**src/rtl/traffic_pkg.sv**
```systemverilog
// Shared traffic-controller constants: light encodings, default tick rate, presence polarity.
package traffic_pkg;

  typedef logic [1:0] light_t;

  localparam light_t GREEN  = 2'd0;
  localparam light_t YELLOW = 2'd1;
  localparam light_t RED    = 2'd2;

  localparam int unsigned CLK_FREQ_HZ = 12_000_000;

  localparam logic TRAFFIC_PRESENT = 1'b1;
  localparam logic TRAFFIC_ABSENT  = 1'b0;

  // Counter width for values 0..n-1, never narrower than one bit.
  function automatic int unsigned cnt_width(input int unsigned n);
    return (n > 1) ? $clog2(n) : 1;
  endfunction

endpackage

```
**src/rtl/sensor_channel.sv**
```systemverilog
// One detector channel: 2-FF synchroniser, debouncer and optional minimum-presence hold.
// Hold stage is built only when TRAFFIC_SENSOR_HOLD_EN is defined.
module sensor_channel
  import traffic_pkg::*;
#(
  parameter int unsigned DEBOUNCE_CYCLES = 120_000,
  parameter int unsigned HOLD_TICKS      = 2
) (
  input  logic clk,
  input  logic reset,
  input  logic sec_tick,
  input  logic raw,
  output logic T
);

  localparam int unsigned DW = cnt_width(DEBOUNCE_CYCLES);
  localparam logic [DW-1:0] DCNT_MAX = DW'(DEBOUNCE_CYCLES - 1);

  logic          r_s1;
  logic          r_s2;
  logic          r_deb;
  logic [DW-1:0] r_dcnt;

  always_ff @(posedge clk) begin
    if (reset) begin
      r_s1   <= TRAFFIC_ABSENT;
      r_s2   <= TRAFFIC_ABSENT;
      r_deb  <= TRAFFIC_ABSENT;
      r_dcnt <= '0;
    end else begin
      r_s1 <= raw;
      r_s2 <= r_s1;
      // Any sample agreeing with the accepted level restarts the stability count.
      if (r_s2 == r_deb) begin
        r_dcnt <= '0;
      end else if (r_dcnt == DCNT_MAX) begin
        r_deb  <= r_s2;
        r_dcnt <= '0;
      end else begin
        r_dcnt <= r_dcnt + 1'b1;
      end
    end
  end

`ifdef TRAFFIC_SENSOR_HOLD_EN
  localparam int unsigned HW = cnt_width(HOLD_TICKS + 1);
  localparam logic [HW-1:0] HOLD_LOAD = HW'(HOLD_TICKS);

  logic [HW-1:0] r_hcnt;

  // Reloaded while present, so a fall coinciding with a tick does not count that tick.
  always_ff @(posedge clk) begin
    if (reset) begin
      r_hcnt <= '0;
    end else if (r_deb == TRAFFIC_PRESENT) begin
      r_hcnt <= HOLD_LOAD;
    end else if (sec_tick && (r_hcnt != '0)) begin
      r_hcnt <= r_hcnt - 1'b1;
    end
  end

  assign T = r_deb | (r_hcnt != '0);
`else
  logic w_unused_cfg;
  assign w_unused_cfg = sec_tick ^ (HOLD_TICKS > 0);

  assign T = r_deb;
`endif

endmodule

```
**src/rtl/traffic_sensor_conditioner.sv**
```systemverilog
// Conditions road A/B detector inputs into Ta/Tb and exports the shared second tick.
// Minimum-presence hold is enabled by defining TRAFFIC_SENSOR_HOLD_EN.
module traffic_sensor_conditioner
  import traffic_pkg::*;
#(
  parameter int unsigned CLK_DIV         = CLK_FREQ_HZ,
  parameter int unsigned DEBOUNCE_CYCLES = 120_000,
  parameter int unsigned HOLD_TICKS      = 2
) (
  input  logic clk,
  input  logic reset,
  input  logic raw_a,
  input  logic raw_b,
  output logic Ta,
  output logic Tb,
  output logic sec_tick
);

  localparam int unsigned PW = cnt_width(CLK_DIV);
  localparam logic [PW-1:0] PRESC_MAX = PW'(CLK_DIV - 1);

  logic [PW-1:0] r_presc;
  logic          w_tick;

  always_ff @(posedge clk) begin
    if (reset) begin
      r_presc <= '0;
    end else if (r_presc == PRESC_MAX) begin
      r_presc <= '0;
    end else begin
      r_presc <= r_presc + 1'b1;
    end
  end

  assign w_tick   = (r_presc == PRESC_MAX);
  assign sec_tick = w_tick;

  sensor_channel #(
    .DEBOUNCE_CYCLES (DEBOUNCE_CYCLES),
    .HOLD_TICKS      (HOLD_TICKS)
  ) u_chan_a (
    .clk      (clk),
    .reset    (reset),
    .sec_tick (w_tick),
    .raw      (raw_a),
    .T        (Ta)
  );

  sensor_channel #(
    .DEBOUNCE_CYCLES (DEBOUNCE_CYCLES),
    .HOLD_TICKS      (HOLD_TICKS)
  ) u_chan_b (
    .clk      (clk),
    .reset    (reset),
    .sec_tick (w_tick),
    .raw      (raw_b),
    .T        (Tb)
  );

endmodule

```
**config.mk**
```make
export PLATFORM = asap7
export DESIGN_NAME = traffic_sensor_conditioner
export DESIGN_NICKNAME = d
export VERILOG_FILES = /design/src/rtl/traffic_pkg.sv /design/src/rtl/sensor_channel.sv /design/src/rtl/traffic_sensor_conditioner.sv
export SDC_FILE = /design/constraint.sdc
export NUM_CORES = 1
export LEC_CHECK = 0
export BUFFER_PORTS_ARGS = -buffer_cell BUFx2_ASAP7_75t_R
export CAP_MARGIN = 20
export CORE_MARGIN = 1.5
export CORE_UTILIZATION = 55
export CORNER = WC
export CTS_CLUSTER_SIZE = 40
export DETAILED_ROUTE_END_ITERATION = 12
export GPL_TIMING_DRIVEN = 0
export PLACE_DENSITY = 0.72
export SLEW_MARGIN = 20
export SYNTH_ARGS = -nofsm -noshare
export SYNTH_HDL_FRONTEND = slang
export SYNTH_SLANG_ARGS = --single-unit
```
**constraint.sdc**
```tcl
# times in ps, capacitances in fF
create_clock -name clk -period 600 [get_ports clk]
set_input_delay 180 -clock clk [delete_from_list [all_inputs] [get_ports clk]]
set_output_delay 180 -clock clk [all_outputs]
set_load 1 [all_outputs]
```
**asap7_excerpts/config.mk**
```make
# Some lines of asap7/config.mk
# A value set with ?= is a default, which the design's own settings replace.
export DONT_USE_CELLS          = *x1p*_ASAP7* *xp*_ASAP7*
export DONT_USE_CELLS          += SDF* ICG*
export IO_PLACER_H             ?= M4
export IO_PLACER_V             ?= M5
export PLACE_DENSITY ?= 0.60
export MIN_ROUTING_LAYER       ?= M2
export MIN_CLK_ROUTING_LAYER   ?= M4
export MAX_ROUTING_LAYER       ?= M7
```
**asap7_excerpts/tech.lef**
```lef
# Some lines of asap7/lef/asap7_tech_1x_201209.lef
LAYER M1
  TYPE ROUTING ;
  DIRECTION VERTICAL ;
  PITCH 0.036 ;
  WIDTH 0.018 ;
END M1
LAYER M2
  TYPE ROUTING ;
  DIRECTION HORIZONTAL ;
  WIDTH 0.018 ;
  PITCH 0.045 0.036 ;
END M2
LAYER M3
  TYPE ROUTING ;
  DIRECTION VERTICAL ;
  PITCH 0.036 ;
  WIDTH 0.018 ;
END M3
LAYER M4
  TYPE ROUTING ;
  DIRECTION HORIZONTAL ;
  PITCH 0.048 ;
  WIDTH 0.024 ;
END M4
LAYER M5
  TYPE ROUTING ;
  DIRECTION VERTICAL ;
  PITCH 0.048 ;
  WIDTH 0.024 ;
END M5
LAYER M6
  TYPE ROUTING ;
  DIRECTION HORIZONTAL ;
  PITCH 0.064 ;
  WIDTH 0.032 ;
END M6
LAYER M7
  TYPE ROUTING ;
  DIRECTION VERTICAL ;
  PITCH 0.064 ;
  WIDTH 0.032 ;
  TYPE ROUTING ;
  DIRECTION VERTICAL ;
END M7
# Some lines of asap7/lef/asap7sc7p5t_28_R_1x_220121a.lef
SITE asap7sc7p5t
  CLASS CORE ;
  SIZE 0.054 BY 0.270 ;
END asap7sc7p5t
```
**asap7_excerpts/setRC.tcl**
```tcl
# Some lines of asap7/setRC.tcl
# kohm/um and fF/um, for estimates until the routed wires are extracted.
set_layer_rc -layer M2 -resistance 4.62311E-02 -capacitance 1.84542E-01
set_layer_rc -layer M3 -resistance 3.63251E-02 -capacitance 1.53955E-01
set_layer_rc -layer M4 -resistance 2.03083E-02 -capacitance 1.89434E-01
set_layer_rc -layer M5 -resistance 1.93005E-02 -capacitance 1.71593E-01
set_layer_rc -layer M6 -resistance 1.18619E-02 -capacitance 1.76146E-01
set_layer_rc -layer M7 -resistance 1.25311E-02 -capacitance 1.47030E-01
set_wire_rc -signal -resistance 3.23151E-02 -capacitance 1.73323E-01
set_wire_rc -clock -resistance 5.13971E-02 -capacitance 1.44549E-01
```
**asap7_excerpts/cells.lib**
```liberty
/* Excerpt of the cell library that the flow read, with its values unchanged. It holds, for a
   selection of cell families, the type with the most instances after synthesis of run 1. Some cells
   of the worst setup path after synthesis of run 1 are included. Some of that path's arcs have
   their delay table, with only the index points near the path's slews and loads. Further tables are
   examples, with their first few index points only. All files have the units and conditions of the
   first. Everything else is left out. */
/* asap7/lib/NLDM/asap7sc7p5t_INVBUF_RVT_SS_nldm_220122.lib.gz */
library (asap7sc7p5t_INVBUF_RVT_SS_nldm_211120) {
  delay_model : table_lookup;
  capacitive_load_unit (1,ff);
  leakage_power_unit : "1pW";
  time_unit : "1ps";
  voltage_unit : "1V";
  nom_temperature : 100;
  nom_voltage : 0.63;
  operating_conditions (PVT_0P63V_100C) {
    process : 1;
    temperature : 100;
    voltage : 0.63;
  }
  lu_table_template (delay_template_7x7_x1) {
    variable_1 : input_net_transition;
    variable_2 : total_output_net_capacitance;
  }
  cell (BUFx2_ASAP7_75t_R) {
    area : 0.0729;
    leakage_power () {
      value : 1885.9;
    }
    pin (Y) {
      direction : output;
      function : "A";
      max_capacitance : 92.16;
    }
    pin (A) {
      direction : input;
      capacitance : 0.5065;
    }
  }
  cell (BUFx6f_ASAP7_75t_R) {
    area : 0.1458;
    pin (Y) {
      direction : output;
      function : "A";
      max_capacitance : 184.32;
      timing () {
        related_pin : "A";
        timing_sense : positive_unate;
        timing_type : combinational;
        cell_fall (delay_template_7x7_x1) {
          index_1 ("10, 20, 40, 80");
          index_2 ("2.88, 5.76, 11.52");
          values ( \
            "25.3251, 28.6431, 34.2268", \
            "28.8082, 32.1925, 37.8381", \
            "35.6888, 39.0962, 44.7122", \
            "45.8207, 49.4843, 55.4354" \
          );
        }
      }
    }
    pin (A) {
      direction : input;
      capacitance : 1.11924;
    }
  }
  cell (INVx1_ASAP7_75t_R) {
    area : 0.04374;
    leakage_power () {
      value : 707.158;
    }
    pin (Y) {
      direction : output;
      function : "!A";
      max_capacitance : 46.08;
    }
    pin (A) {
      direction : input;
      capacitance : 0.578766;
    }
  }
}
/* asap7/lib/NLDM/asap7sc7p5t_SEQ_RVT_SS_nldm_220123.lib */
library (asap7sc7p5t_SEQ_RVT_SS_nldm_220123) {
  lu_table_template (delay_template_7x7) {
    variable_1 : input_net_transition;
    variable_2 : total_output_net_capacitance;
  }
  power_lut_template (passive_power_template_7x1) {
    variable_1 : input_transition_time;
  }
  cell (DFFHQNx1_ASAP7_75t_R) {
    area : 0.2916;
    leakage_power () {
      value : 3148.24;
    }
    pin (QN) {
      direction : output;
      function : "IQN";
      max_capacitance : 46.08;
      timing () {
        related_pin : "CLK";
        timing_sense : non_unate;
        timing_type : rising_edge;
        cell_fall (delay_template_7x7) {
          index_1 ("5, 10");
          index_2 ("2.88, 5.76, 11.52");
          values ( \
            "90.3294, 109.369, 140.568", \
            "92.1511, 111.196, 142.39" \
          );
        }
      }
    }
    pin (CLK) {
      direction : input;
      capacitance : 0.446638;
      internal_power () {
        when : "(!D * !QN)";
        fall_power (passive_power_template_7x1) {
          index_1 ("5, 10");
          values ( \
            "0.451302, 0.449199" \
          );
        }
      }
    }
    pin (D) {
      direction : input;
      capacitance : 0.524726;
    }
    ff (IQN,IQNN) {
      clocked_on : "CLK";
      next_state : "!D";
    }
  }
}
/* asap7/lib/NLDM/asap7sc7p5t_SIMPLE_RVT_SS_nldm_211120.lib.gz */
library (asap7sc7p5t_SIMPLE_RVT_SS_nldm_211120) {
  lu_table_template (delay_template_7x7_x1) {
    variable_1 : input_net_transition;
    variable_2 : total_output_net_capacitance;
  }
  cell (AND3x1_ASAP7_75t_R) {
    area : 0.08748;
    leakage_power () {
      value : 1507.8;
    }
    pin (Y) {
      direction : output;
      function : "(A * B * C)";
      max_capacitance : 46.08;
    }
    pin (A) {
      direction : input;
      capacitance : 0.548668;
    }
    pin (B) {
      direction : input;
      capacitance : 0.511133;
    }
    pin (C) {
      direction : input;
      capacitance : 0.510343;
    }
  }
  cell (AND5x1_ASAP7_75t_R) {
    area : 0.11664;
    pin (Y) {
      direction : output;
      function : "(A * B * C * D * E)";
      max_capacitance : 368.64;
      timing () {
        related_pin : "E";
        timing_sense : positive_unate;
        timing_type : combinational;
        cell_rise (delay_template_7x7_x1) {
          index_1 ("10, 20");
          index_2 ("5.76, 11.52");
          values ( \
            "92.8957, 130.662", \
            "94.8604, 132.645" \
          );
        }
      }
    }
    pin (A) {
      direction : input;
      capacitance : 0.481024;
    }
    pin (B) {
      direction : input;
      capacitance : 0.433086;
    }
    pin (C) {
      direction : input;
      capacitance : 0.431762;
    }
    pin (D) {
      direction : input;
      capacitance : 0.431474;
    }
    pin (E) {
      direction : input;
      capacitance : 0.469494;
    }
  }
  cell (NOR2x1_ASAP7_75t_R) {
    area : 0.08748;
    pin (Y) {
      direction : output;
      function : "(!A * !B)";
      max_capacitance : 46.08;
      timing () {
        related_pin : "A";
        timing_sense : negative_unate;
        timing_type : combinational;
        cell_rise (delay_template_7x7_x1) {
          index_1 ("10, 20");
          index_2 ("0.72, 1.44");
          values ( \
            "15.5768, 20.2614", \
            "18.4022, 23.1218" \
          );
        }
      }
    }
    pin (A) {
      direction : input;
      capacitance : 0.940205;
    }
    pin (B) {
      direction : input;
      capacitance : 0.955654;
    }
  }
  cell (OR2x2_ASAP7_75t_R) {
    area : 0.08748;
    pin (Y) {
      direction : output;
      function : "(A) + (B)";
      max_capacitance : 92.16;
      timing () {
        related_pin : "A";
        timing_sense : positive_unate;
        timing_type : combinational;
        cell_fall (delay_template_7x7_x1) {
          index_1 ("10, 20");
          index_2 ("1.44, 2.88, 5.76");
          values ( \
            "36.8618, 42.101, 50.722", \
            "39.4118, 44.6492, 53.2617" \
          );
        }
      }
    }
    pin (A) {
      direction : input;
      capacitance : 0.473034;
    }
    pin (B) {
      direction : input;
      capacitance : 0.486821;
    }
  }
  cell (OR3x1_ASAP7_75t_R) {
    area : 0.08748;
    leakage_power () {
      value : 1201.74;
    }
    pin (Y) {
      direction : output;
      function : "(A) + (B) + (C)";
      max_capacitance : 46.08;
    }
    pin (A) {
      direction : input;
      capacitance : 0.549179;
    }
    pin (B) {
      direction : input;
      capacitance : 0.510903;
    }
    pin (C) {
      direction : input;
      capacitance : 0.511424;
    }
  }
  cell (OR5x1_ASAP7_75t_R) {
    area : 0.11664;
    pin (Y) {
      direction : output;
      function : "(A) + (B) + (C) + (D) + (E)";
      max_capacitance : 46.08;
      timing () {
        related_pin : "A";
        timing_sense : positive_unate;
        timing_type : combinational;
        cell_fall (delay_template_7x7_x1) {
          index_1 ("20, 40, 80");
          index_2 ("0.72, 1.44, 2.88");
          values ( \
            "60.8099, 67.8923, 79.1047", \
            "65.0015, 72.0665, 83.26", \
            "74.7448, 81.8318, 93.0257" \
          );
        }
      }
    }
    pin (A) {
      direction : input;
      capacitance : 0.483058;
    }
    pin (B) {
      direction : input;
      capacitance : 0.434739;
    }
    pin (C) {
      direction : input;
      capacitance : 0.433194;
    }
    pin (D) {
      direction : input;
      capacitance : 0.434474;
    }
    pin (E) {
      direction : input;
      capacitance : 0.47167;
    }
  }
}
```
The excerpt's cells in the synthesized netlist of run 1

Cells by type:

| cell type        | number | area (um2) |
|---|---|---|
| DFFHQNx1         | 64     | 18.662 |
| INVx1            | 33     | 1.443 |
| AND3x1           | 31     | 2.712 |
| OR3x1            | 25     | 2.187 |
| BUFx2            | 23     | 1.677 |
| OR5x1            | 11     | 1.283 |
| NOR2x1           | 9      | 0.787 |
| OR2x2            | 8      | 0.700 |
| BUFx6f           | 4      | 0.583 |
| AND5x1           | 4      | 0.467 |
| other types (16) | 126    | 14.711 |
| all cells        | 338    | 45.213 |

Cell delays on the worst setup path before layout of run 1

Ideal clock, no wire load.

Path type: reg-to-output
Clock arrival at the launching flip-flop: 0.0 ps

Arc by arc:

| cell type | pins    | edge in and out | slew at the input (ps) | load capacitance (fF) | cell delay (ps) |
|---|---|---|---|---|---|
| DFFHQNx1  | CLK->QN | rise->fall      | 0.0                    | 3.33                  | 91.5 |
| OR5x1     | A->Y    | fall->fall      | 59.2                   | 1.12                  | 73.6 |
| BUFx6f    | A->Y    | fall->fall      | 30.9                   | 6.14                  | 36.3 |
| OR2x2     | A->Y    | fall->fall      | 18.0                   | 1.12                  | 37.7 |
| BUFx6f    | A->Y    | fall->fall      | 16.1                   | 5.38                  | 30.4 |
| NOR2x1    | A->Y    | fall->rise      | 16.4                   | 0.47                  | 15.7 |
| AND5x1    | E->Y    | rise->rise      | 19.6                   | 1.00                  | 63.6 |

Data arrival time: 348.8 ps
Data required time: 420.0 ps
Path slack: 71.2 ps

==> key figures, run 1 <==
Outcome
  • Status: completed

Finish
  • Nets: 380
  • N_diodes: 0
  • Most common cell after layout, fill and taps aside: DFFHQNx1
  • Layout Cells excl Fill: 447
  • Most frequent cells in the layout: DFFHQNx1 (64), BUFx2 (60), INVx1 (33), AND3x1 (31), OR3x1 (25)
  • Share of cells above drive strength 1: 0.315
  • Fin area: 50.9 µm²
  • Area grow syn2layout: 12.5%
  • Fillers: 410

STA
  • Max Slew Vio Count: 0
  • Final Worst Setup Slack: 3.58 ps
  • Fmax: 1680 MHz
  • Worst hold slack: 65.3 ps
  • Worst-Margin Slew: between 100 and 150 ps
  • Final setup viols: 0
  • RSZ-0062 raised after global routing: true
  • Worst rel slew slack: 0.644
  • Final Hold Viols: 0
  • Fin crit share: 0.994
  • Setup Skew: 8.37 ps
  • Tmin final: 596 ps

Synthesis
  • Synthesized flop and latch total: 64
  • Complex-gate fraction of the synthesized area: 0.126
  • Mapped cell area: ~45 µm²
  • Largest family of logic cells by synthesized area: simple AND/OR/NAND/NOR gates
  • Synthesized Nets: 342
  • Area share of fa/ha/maj cells after synthesis: 0
  • XOR/XNOR Fraction of Synth Area: 0.0426
  • Simple-gate portion of the synthesized area: 0.337
  • Post-Syn Instances: 338
  • Synth warn: 1
  • Yosys cell types: 26
  • Synthesized area per cell: 0.134 µm²
  • Fraction of registers with async set/reset: 0
  • Seq/Total Area, Yosys: 0.413
  • Dominant synthesized flop cell: DFFHQNx1

CTS
  • H-tree depth: 3
  • Maximum clock path buffer count: 2
  • Clock slew at reported path FFs: 49 ps
  • Clock root buffer master: BUFx2
  • Hold_buf cts: 0
  • TritonCTS buffer count: 9
  • CTS sink cnt: 64
  • CTS tree: built
  • Worst-Skew Late Latency: 92 ps

Pwr
  • Power Dens Cells: 3510 nW/µm²
  • VDD IR max: 1.33 mV
  • Design Power: about 180 µW
  • Leakage: 638 nW

Route
  • Initial DRC Count: 38
  • Routed length per instance: 1.62 µm
  • # DRC: 0
  • DR top layer: M5
  • Vias: 3040
  • M4 WL post-DR: 54 µm
  • Drt total wl: 723 µm
  • Via/cell ratio: slightly below 7
  • TritonRoute pass-1 iters: 4
  • Wire length on M2: 304 µm
  • Post-route antenna net violation count: 0
  • Routed wl M3: roughly 350 µm

Die
  • Vert. Die Dim: 12.1 µm
  • FP Rows: 33
  • Core area: 80.4 µm²
  • I/O Pins: 7
  • Initial Util: 0.563
  • Die Footprint: 146 µm²
  • Die X: 12.1 µm

Global routing
  • GRT Util Overall: 0.0609
  • Vias in the first global route: 2809
  • First-pass GRT wire length: 1.21 mm
  • Grt ovf: 0
  • Largest net degree at the start of global routing: 11

Min path
  • WHS Path Cells: 1
  • Hold Path Class: reg -> reg

Worst setup path
  • CP Capture Type: output port
  • WS Path Type: reg -> out
  • Cell depth of the worst flop-to-flop path: 7
  • Worst Path Max Fanout: 4
  • CP Launch Type: register
  • CP arrival: 416 ps
  • Worst Path Required: between 400 and 500 ps

Placed design
  • Gp weighted congestion: about 0.52
  • Placed Area: between 40 and 50 µm²
  • DP Cell Count: 409
  • Worst slack at placement: slightly above 30 ps
  • Port buffer count: 5
  • DP Wirelength: 501 µm

Run
  • Max cap viols: 0
logic make-up (layout without fill, tap and decap cells):
family          after synthesis  in the layout
compound gates               45             45
xor+xnor                     12             12
buf+inv                      60            103
flops                        64             64
simple gates                157            157
worst paths after layout:
check                           start                  endpoint  slack, ps
max reg2reg     r_presc[3]$_SDFF_PP0_    r_presc[19]$_SDFF_PP0_        136
min reg2reg  u_chan_b.r_s1$_SDFF_PP0_  u_chan_b.r_s2$_SDFF_PP0_         65
max            r_presc[11]$_SDFF_PP0_                  sec_tick          4
min          u_chan_b.r_s1$_SDFF_PP0_  u_chan_b.r_s2$_SDFF_PP0_         65
flip-flops by register name (all words and copies together), names as in the netlist:
signal and cells:
u_chan_b.r_s2 1, u_chan_b.r_dcnt 17, u_chan_a.r_dcnt 17, u_chan_b.T 1, u_chan_a.T 1, u_chan_a.r_s1 1, u_chan_a.r_s2 1, r_presc 24
u_chan_b.r_s1 1
synth_stat cells (all sizes together), types with 2 or more instances:
library cell | number | area [µm²]
AOI211 | 2 | 0.350
DFFHQN | 64 | 18.7
AND2 | 11 | 0.962
BUF | 27 | 2.26
XNOR2 | 6 | 0.962
OA31 | 2 | 0.437
XOR2 | 6 | 0.962
NAND2 | 17 | 1.49
OAI21 | 16 | 1.87
AND5 | 4 | 0.467
OA21 | 2 | 0.204
OR5 | 11 | 1.28
AO21 | 7 | 0.612
AO31 | 3 | 0.700
AND4 | 13 | 1.33
NOR2 | 9 | 0.787
NOR3 | 6 | 0.962
OR3 | 25 | 2.19
NAND3 | 2 | 0.321
OR4 | 20 | 2.04
AND3 | 31 | 2.71
OA211 | 12 | 1.40
INV | 33 | 1.44
OR2 | 8 | 0.700
repair_timing:
action,in CTS,in global routing
setup endpoints to repair,1,1
pin swaps,4,6
setup buffers,10,15
gates resized for setup,3,2
final cells by class:
class	count	area, µm²	area share
Timing Repair Buffer	30	2.20	0.0433
Sequential cell	64	18.7	0.367
Inverter	33	1.44	0.0284
Clock buffer	16	1.79	0.0352
Tap cell	66	1.92	0.0378
Buffer	24	1.92	0.0378
Multi-Input combinational cell	214	22.9	0.451
power breakdown:
part | internal (mW) | total [mW] | switching (mW)
Sequential | 0.0994 | 0.100 | 0.000493
Combinational | 0.00221 | 0.00481 | 0.00215
Clock | 0.0398 | 0.0737 | 0.0339
Total | 0.141 | 0.179 | 0.0366
metrics by stage:
| step | util | TNS [ps] |
|---|---|---|
| 2_1_floorplan | - | 0 |
| 3_3_place_gp | 0.591 | 0 |
| 3_5_place_dp | 0.591 | 0 |
| 4_1_cts | 0.622 | -13.8 |
| 5_1_grt | 0.633 | -10.7 |
| 6_report | 0.633 | 0 |
worst max-delay path, stage by stage (launching register included):
cell and delay, ps:
DFFHQNx1 103, OR2x2 48, OR5x1 70, NOR2x1 20, AND5x1 54, BUFx3 29
routing by layer:
layer  vias to the layer above  global-route usage
M7                           -                   0
M6                           0                   0
M5                           0              0.0200
M4                          14              0.0141
M3                         128               0.119
M2                        1626               0.143
M1                        1272                   -
Note: power is estimated with default switching activity, not from simulation.
==> run 2: changes to the inputs <==
- BUFFER_PORTS_ARGS: -buffer_cell BUFx2_ASAP7_75t_R -> unset
- DONT_BUFFER_PORTS: unset -> 1
- PLACE_DENSITY: 0.72 -> 0.71
==> run 2 against run 1 <==
  * Clock-buffer cell count shrank 1
  * Via count is 1.3% higher
  * Clock skew up 0.42 ps
  * Critical path depth down 1
  * Sequential share of layout area up 0.63 points
  * Final cell count fell by 2.9%
  * Clock power grew 0.5%
  * Design area fell by 1.7%
  * Utilization is 1.1 points lower
  * Register-to-register slack got worse by 8 ps
  * Highest routed layer unchanged
==> key figures, run 2 (synthesis results as in run 1) <==
Worst setup path
  • Worst Path Max Fanout: 4
  • CP Capture Type: output port
  • Cell chain of the critical path: OR3x1, INVx1, AND5x1, AND5x1
  • Worst Setup SP: r_presc[17]$_SDFF_PP0_
  • WS Path Type: reg -> out
  • CP arrival: 405 ps
  • Critical path's most frequent cell: AND5x1
  • CP Launch Type: register
  • Cell depth of the worst flop-to-flop path: 7
  • Worst path max stage delay: 93 ps
  • Worst r2r dst: r_presc[19]$_SDFF_PP0_
  • Worst Path Required: roughly 420 ps
  • Critical path endpoint: sec_tick
  • Slowest CP cell: DFFHQNx1
  • Flop2flop setup slack: 128 ps
  • Critical R2R Launch: r_presc[2]$_SDFF_PP0_

Pwr
  • Leakage: a little over 600 nW
  • P_int: ~140 µW
  • VDD IR max: 1.48 mV
  • Psw: 37.1 µW
  • Power Dens Cells: around 3600 nW/µm²
  • Power share of the clock group: 0.414
  • Sw Ratio: 0.208
  • Share of power burned in registers: 0.560
  • Part of the power in combinational logic: 0.026
  • Design Power: between 150 and 200 µW

Placed design
  • Port buffer count: 0
  • Gp weighted congestion: 0.538
  • DP Wirelength: 497 µm
  • Placed Area: about 47 µm²

Die
  • FP Rows: 33
  • Die Footprint: 146 µm²
  • Die X: 12.1 µm
  • Vert. Die Dim: 12.1 µm
  • Initial Util: 0.563
  • Core area: 80.4 µm²
  • I/O Pins: 7

Route
  • Drt total wl: 729 µm
  • Via/cell ratio: 7.09
  • Vias: 3079
  • Initial DRC Count: 82
  • Post-route antenna net violation count: 0
  • Routed length per instance: about 1.7 µm
  • TritonRoute pass-1 iters: 2
  • # DRC: 0

Finish
  • Most common cell after layout, fill and taps aside: DFFHQNx1
  • N_diodes: 0
  • Most flops, register: r_presc
  • Fin area: 50.0 µm²
  • Biggest regs: r_presc (24), u_chan_a.r_dcnt (17), u_chan_b.r_dcnt (17)
  • Fillers: 436
  • Final core occ: 0.623
  • Most frequent cells in the layout: DFFHQNx1 (64), BUFx2 (47), INVx1 (33), AND3x1 (31), OR3x1 (25)
  • Share of cells above drive strength 1: 0.291
  • Largest register FFs: 24
  • Nets: 368
  • Area grow syn2layout: 10.6%

CTS
  • Clock slew at reported path FFs: ~48 ps
  • H-tree depth: 3
  • Hold_buf cts: 0
  • CTS sink cnt: 64
  • CTS tree: built
  • Clock root buffer master: BUFx2
  • Maximum clock path buffer count: 2
  • Worst-Skew Late Latency: approximately 95 ps
  • TritonCTS buffer count: 9

STA
  • Setup TNS: 0 ps
  • Final setup viols: 0
  • Setup Skew: 8.79 ps
  • Fmax: ~1700 MHz
  • Tmin final: 585 ps
  • Worst hold slack: 64.7 ps
  • Worst-Margin Slew: around 120 ps
  • Max Slew Vio Count: 0
  • Final Hold Viols: 0
  • Fin crit share: 0.975
  • RSZ-0062 raised after global routing: true
  • Worst rel slew slack: 0.628

Min path
  • Hold Path Class: reg -> reg

Global routing
  • First-pass GRT wire length: 1.21 mm
  • Grt ovf: 0
  • Largest net degree at the start of global routing: 11
  • Vias in the first global route: 2825
  • GRT Util Overall: 0.0610

Outcome
  • Status: completed

Run
  • Max cap viols: 0
==> run 2: cell types whose count changed in the layout (fill, tap and decap cells not counted) <==
cell	previous run	this run
BUFx2	60	47
BUFx6f	2	3
BUFx3	3	1
BUFx4f	3	4
==> run 2: how the worst min path moves through the flow <==
stage	slack (ps)	startpoint	endpoint	cells after the start
global placement	72	u_chan_b.r_s1$_SDFF_PP0_	u_chan_b.r_s2$_SDFF_PP0_	1
finish	65	u_chan_b.r_s1$_SDFF_PP0_	u_chan_b.r_s2$_SDFF_PP0_	1
floorplan	71	u_chan_a.r_s1$_SDFF_PP0_	u_chan_a.r_s2$_SDFF_PP0_	1
global route	68	u_chan_a.r_s1$_SDFF_PP0_	u_chan_a.r_s2$_SDFF_PP0_	1
detailed placement	72	u_chan_b.r_s1$_SDFF_PP0_	u_chan_b.r_s2$_SDFF_PP0_	1
CTS	63	u_chan_b.r_s1$_SDFF_PP0_	u_chan_b.r_s2$_SDFF_PP0_	1
==> run 2: worst max-delay path, delay by kind of cell, from the launching register on <==
family	cells	cell delay (ps)
simple gates	3	193
buf+inv	1	26
flops	1	93
==> run 2: metrics by stage <==
step | instances | worst slack [ps]
2_1_floorplan | 338 | 71.2
3_3_place_gp | 404 | 57.9
3_5_place_dp | 404 | 57.7
4_1_cts | 425 | 1.36
5_1_grt | 434 | -0.344
6_report | 434 | 15.0
==> run 2: layout make-up <==
cell class,instances,area (µm²),area share
timing repair buffer,17,1.24,0.0248
inverter,33,1.44,0.0289
clock buffer,15,1.76,0.0353
sequential,64,18.7,0.373
multi-input combinational,214,22.9,0.458
buffer,25,2.06,0.0411
tap,66,1.92,0.0385
==> run 2: what timing repair did <==
item | CTS | global route
pin swaps | 3 | 3
setup buffers | 7 | 10
endpoints found under the setup margin | 1 | 1
resized for setup | 2 | 2
==> run 2: power by group through the flow <==
stage,Sequential (mW),Clock [mW],Combinational (mW)
finish,0.100,0.0741,0.00464
global route,0.100,0.0781,0.00490
CTS,0.100,0.0752,0.00455
detailed placement,0.105,0,0.00384
global placement,0.105,0,0.00383
floorplan,0.105,0,0.00339
==> run 2: layer usage <==
metal | vias to the layer above | wire [µm] | track usage
M5 | 0 | 18 | 0.0192
M3 | 103 | 371 | 0.125
M7 | - | 0 | 0
M1 | 1247 | - | -
M4 | 19 | 33 | 0.0195
M6 | 0 | 0 | 0
M2 | 1710 | 306 | 0.132
==> run 3: changes to the inputs <==
- clock period: 600 -> 690 ps (I/O delays scaled with it)
==> run 3 against run 2 <==
  * Worst hold slack worse by 1.2 ps
  * Design area is 2.0% lower
  * Final cell count is 3.0% lower
  * Global-route usage is 0.13 points lower
  * Sequential power is 13% lower
  * Die area stayed put
  * First-iteration DRC count is 30% higher
  * Flip-flop and latch count stayed put
  * Setup slack better by 1.8 ps
  * Total power is 13% lower
  * Utilization is 1.2 points lower
  * Critical path type unchanged
==> key figures, run 3 (synthesis results as in run 1) <==
Finish
  • Fillers: 427
  • Layout Cells excl Fill: 421
  • Most common cell after layout, fill and taps aside: DFFHQNx1
  • Most flops, register: r_presc
  • Biggest regs: r_presc (24), u_chan_a.r_dcnt (17), u_chan_b.r_dcnt (17)
  • Area grow syn2layout: 8.48%
  • Largest register FFs: 24
  • Fin area: roughly 49 µm²
  • Nets: roughly 360
  • N_diodes: 0
  • Most frequent cells in the layout: DFFHQNx1 (64), BUFx2 (34), INVx1 (33), AND3x1 (31), OR3x1 (25)
  • Final core occ: 0.610
  • Share of cells above drive strength 1: 0.265

CTS
  • H-tree depth: 3
  • CTS tree: built
  • Clock root buffer master: BUFx2
  • TritonCTS buffer count: 9
  • Maximum clock path buffer count: 2
  • Clock slew at reported path FFs: 50 ps
  • Hold_buf cts: 0
  • Worst-Skew Late Latency: 95 ps
  • CTS sink cnt: between 60 and 70

Global routing
  • Grt ovf: 0
  • GRT Util Overall: 0.0597
  • M2 global-route usage: 0.128
  • GRT M3 Usage: 0.123
  • First-pass GRT wire length: 1.19 mm
  • Largest net degree at the start of global routing: 11
  • Grt peak-use layer: M2
  • M4 Use GR: 0.0195
  • Vias in the first global route: 2781

Die
  • Vert. Die Dim: around 12 µm
  • I/O Pins: 7
  • Core area: 80.4 µm²
  • Die Footprint: 146 µm²
  • FP Rows: 33
  • Initial Util: 0.563
  • Die X: 12.1 µm

Pwr
  • Design Power: between 150 and 200 µW
  • Power Dens Cells: 3170 nW/µm²
  • Leakage: between 500 and 600 nW
  • VDD IR max: 1.26 mV

Run
  • Max cap viols: 0

STA
  • Fmax: 1490 MHz
  • Final Hold Viols: 0
  • Final Worst Setup Slack: 16.8 ps
  • Final setup viols: 0
  • Worst-Margin Slew: 116 ps
  • Setup TNS: 0 ps
  • RSZ-0062 raised after global routing: false
  • Max Slew Vio Count: 0
  • Setup Skew: 9.31 ps
  • Worst rel slew slack: 0.637
  • Worst hold slack: between 60 and 70 ps
  • Tmin final: 673 ps
  • Fin crit share: 0.976

Route
  • Via/cell ratio: 7.06
  • Drt total wl: 710 µm
  • Post-route antenna net violation count: 0
  • # DRC: 0
  • Vias: 2971
  • Routed length per instance: 1.69 µm
  • TritonRoute pass-1 iters: 3
  • Initial DRC Count: roughly 110

Worst setup path
  • CP arrival: 466 ps
  • Worst Path Max Fanout: 10
  • CP Capture Type: output port
  • WS Path Type: reg -> out
  • CP Launch Type: register
  • Worst Path Required: 483 ps

Placed design
  • Worst slack at placement: 121 ps
  • DP Wirelength: 497 µm
  • Placed Area: 47.1 µm²
  • DP Cell Count: 404
  • Port buffer count: 0
  • Gp weighted congestion: 0.538

Min path
  • Hold Path Class: reg -> reg

Outcome
  • Status: completed
[run 3: final timing paths]
path                            start                       end  cells past startpoint  slack (ps)
min reg2reg  u_chan_b.r_s1$_SDFF_PP0_  u_chan_b.r_s2$_SDFF_PP0_                      1          63
max reg2reg     r_presc[2]$_SDFF_PP0_    r_presc[22]$_SDFF_PP0_                      8         219
max             r_presc[2]$_SDFF_PP0_                  sec_tick                      6          17
min          u_chan_b.r_s1$_SDFF_PP0_  u_chan_b.r_s2$_SDFF_PP0_                      1          63
[run 3: worst max-delay path, cell delays in order, from the launching register on]
cell and delay (ps):
DFFHQNx1 100, OR5x1 79, BUFx6f 37, OR2x2 39, BUFx6f 31, NOR2x1 17
AND5x1 66
[run 3: timing repair]
action,CTS,global route
endpoints found under the setup margin,0,1
setup buffers,0,2
resized for setup,0,0
[run 3: layer usage]
metal / part of all wire / wire (µm)
M6: 0 / 0
M4: 0.042 / 30
M2: 0.42 / 300
M7: 0 / 0
M3: 0.51 / 359
M5: 0.027 / 19
[run 3: area by class of cell]
class / instances / area [µm²] / share of cell area
tap: 66 / 1.92 / 0.0392
clock buffer: 15 / 1.76 / 0.0360
timing repair buffer: 2 / 0.146 / 0.00297
sequential: 64 / 18.7 / 0.380
inverter: 33 / 1.44 / 0.0294
buffer: 27 / 2.26 / 0.0461
multi-input combinational: 214 / 22.8 / 0.466
[run 3: power by group]
group | total (mW) | switching, mW | internal, mW
Combinational | 0.00380 | 0.00172 | 0.00167
Sequential | 0.0872 | 0.000568 | 0.0865
Clock | 0.0645 | 0.0300 | 0.0345
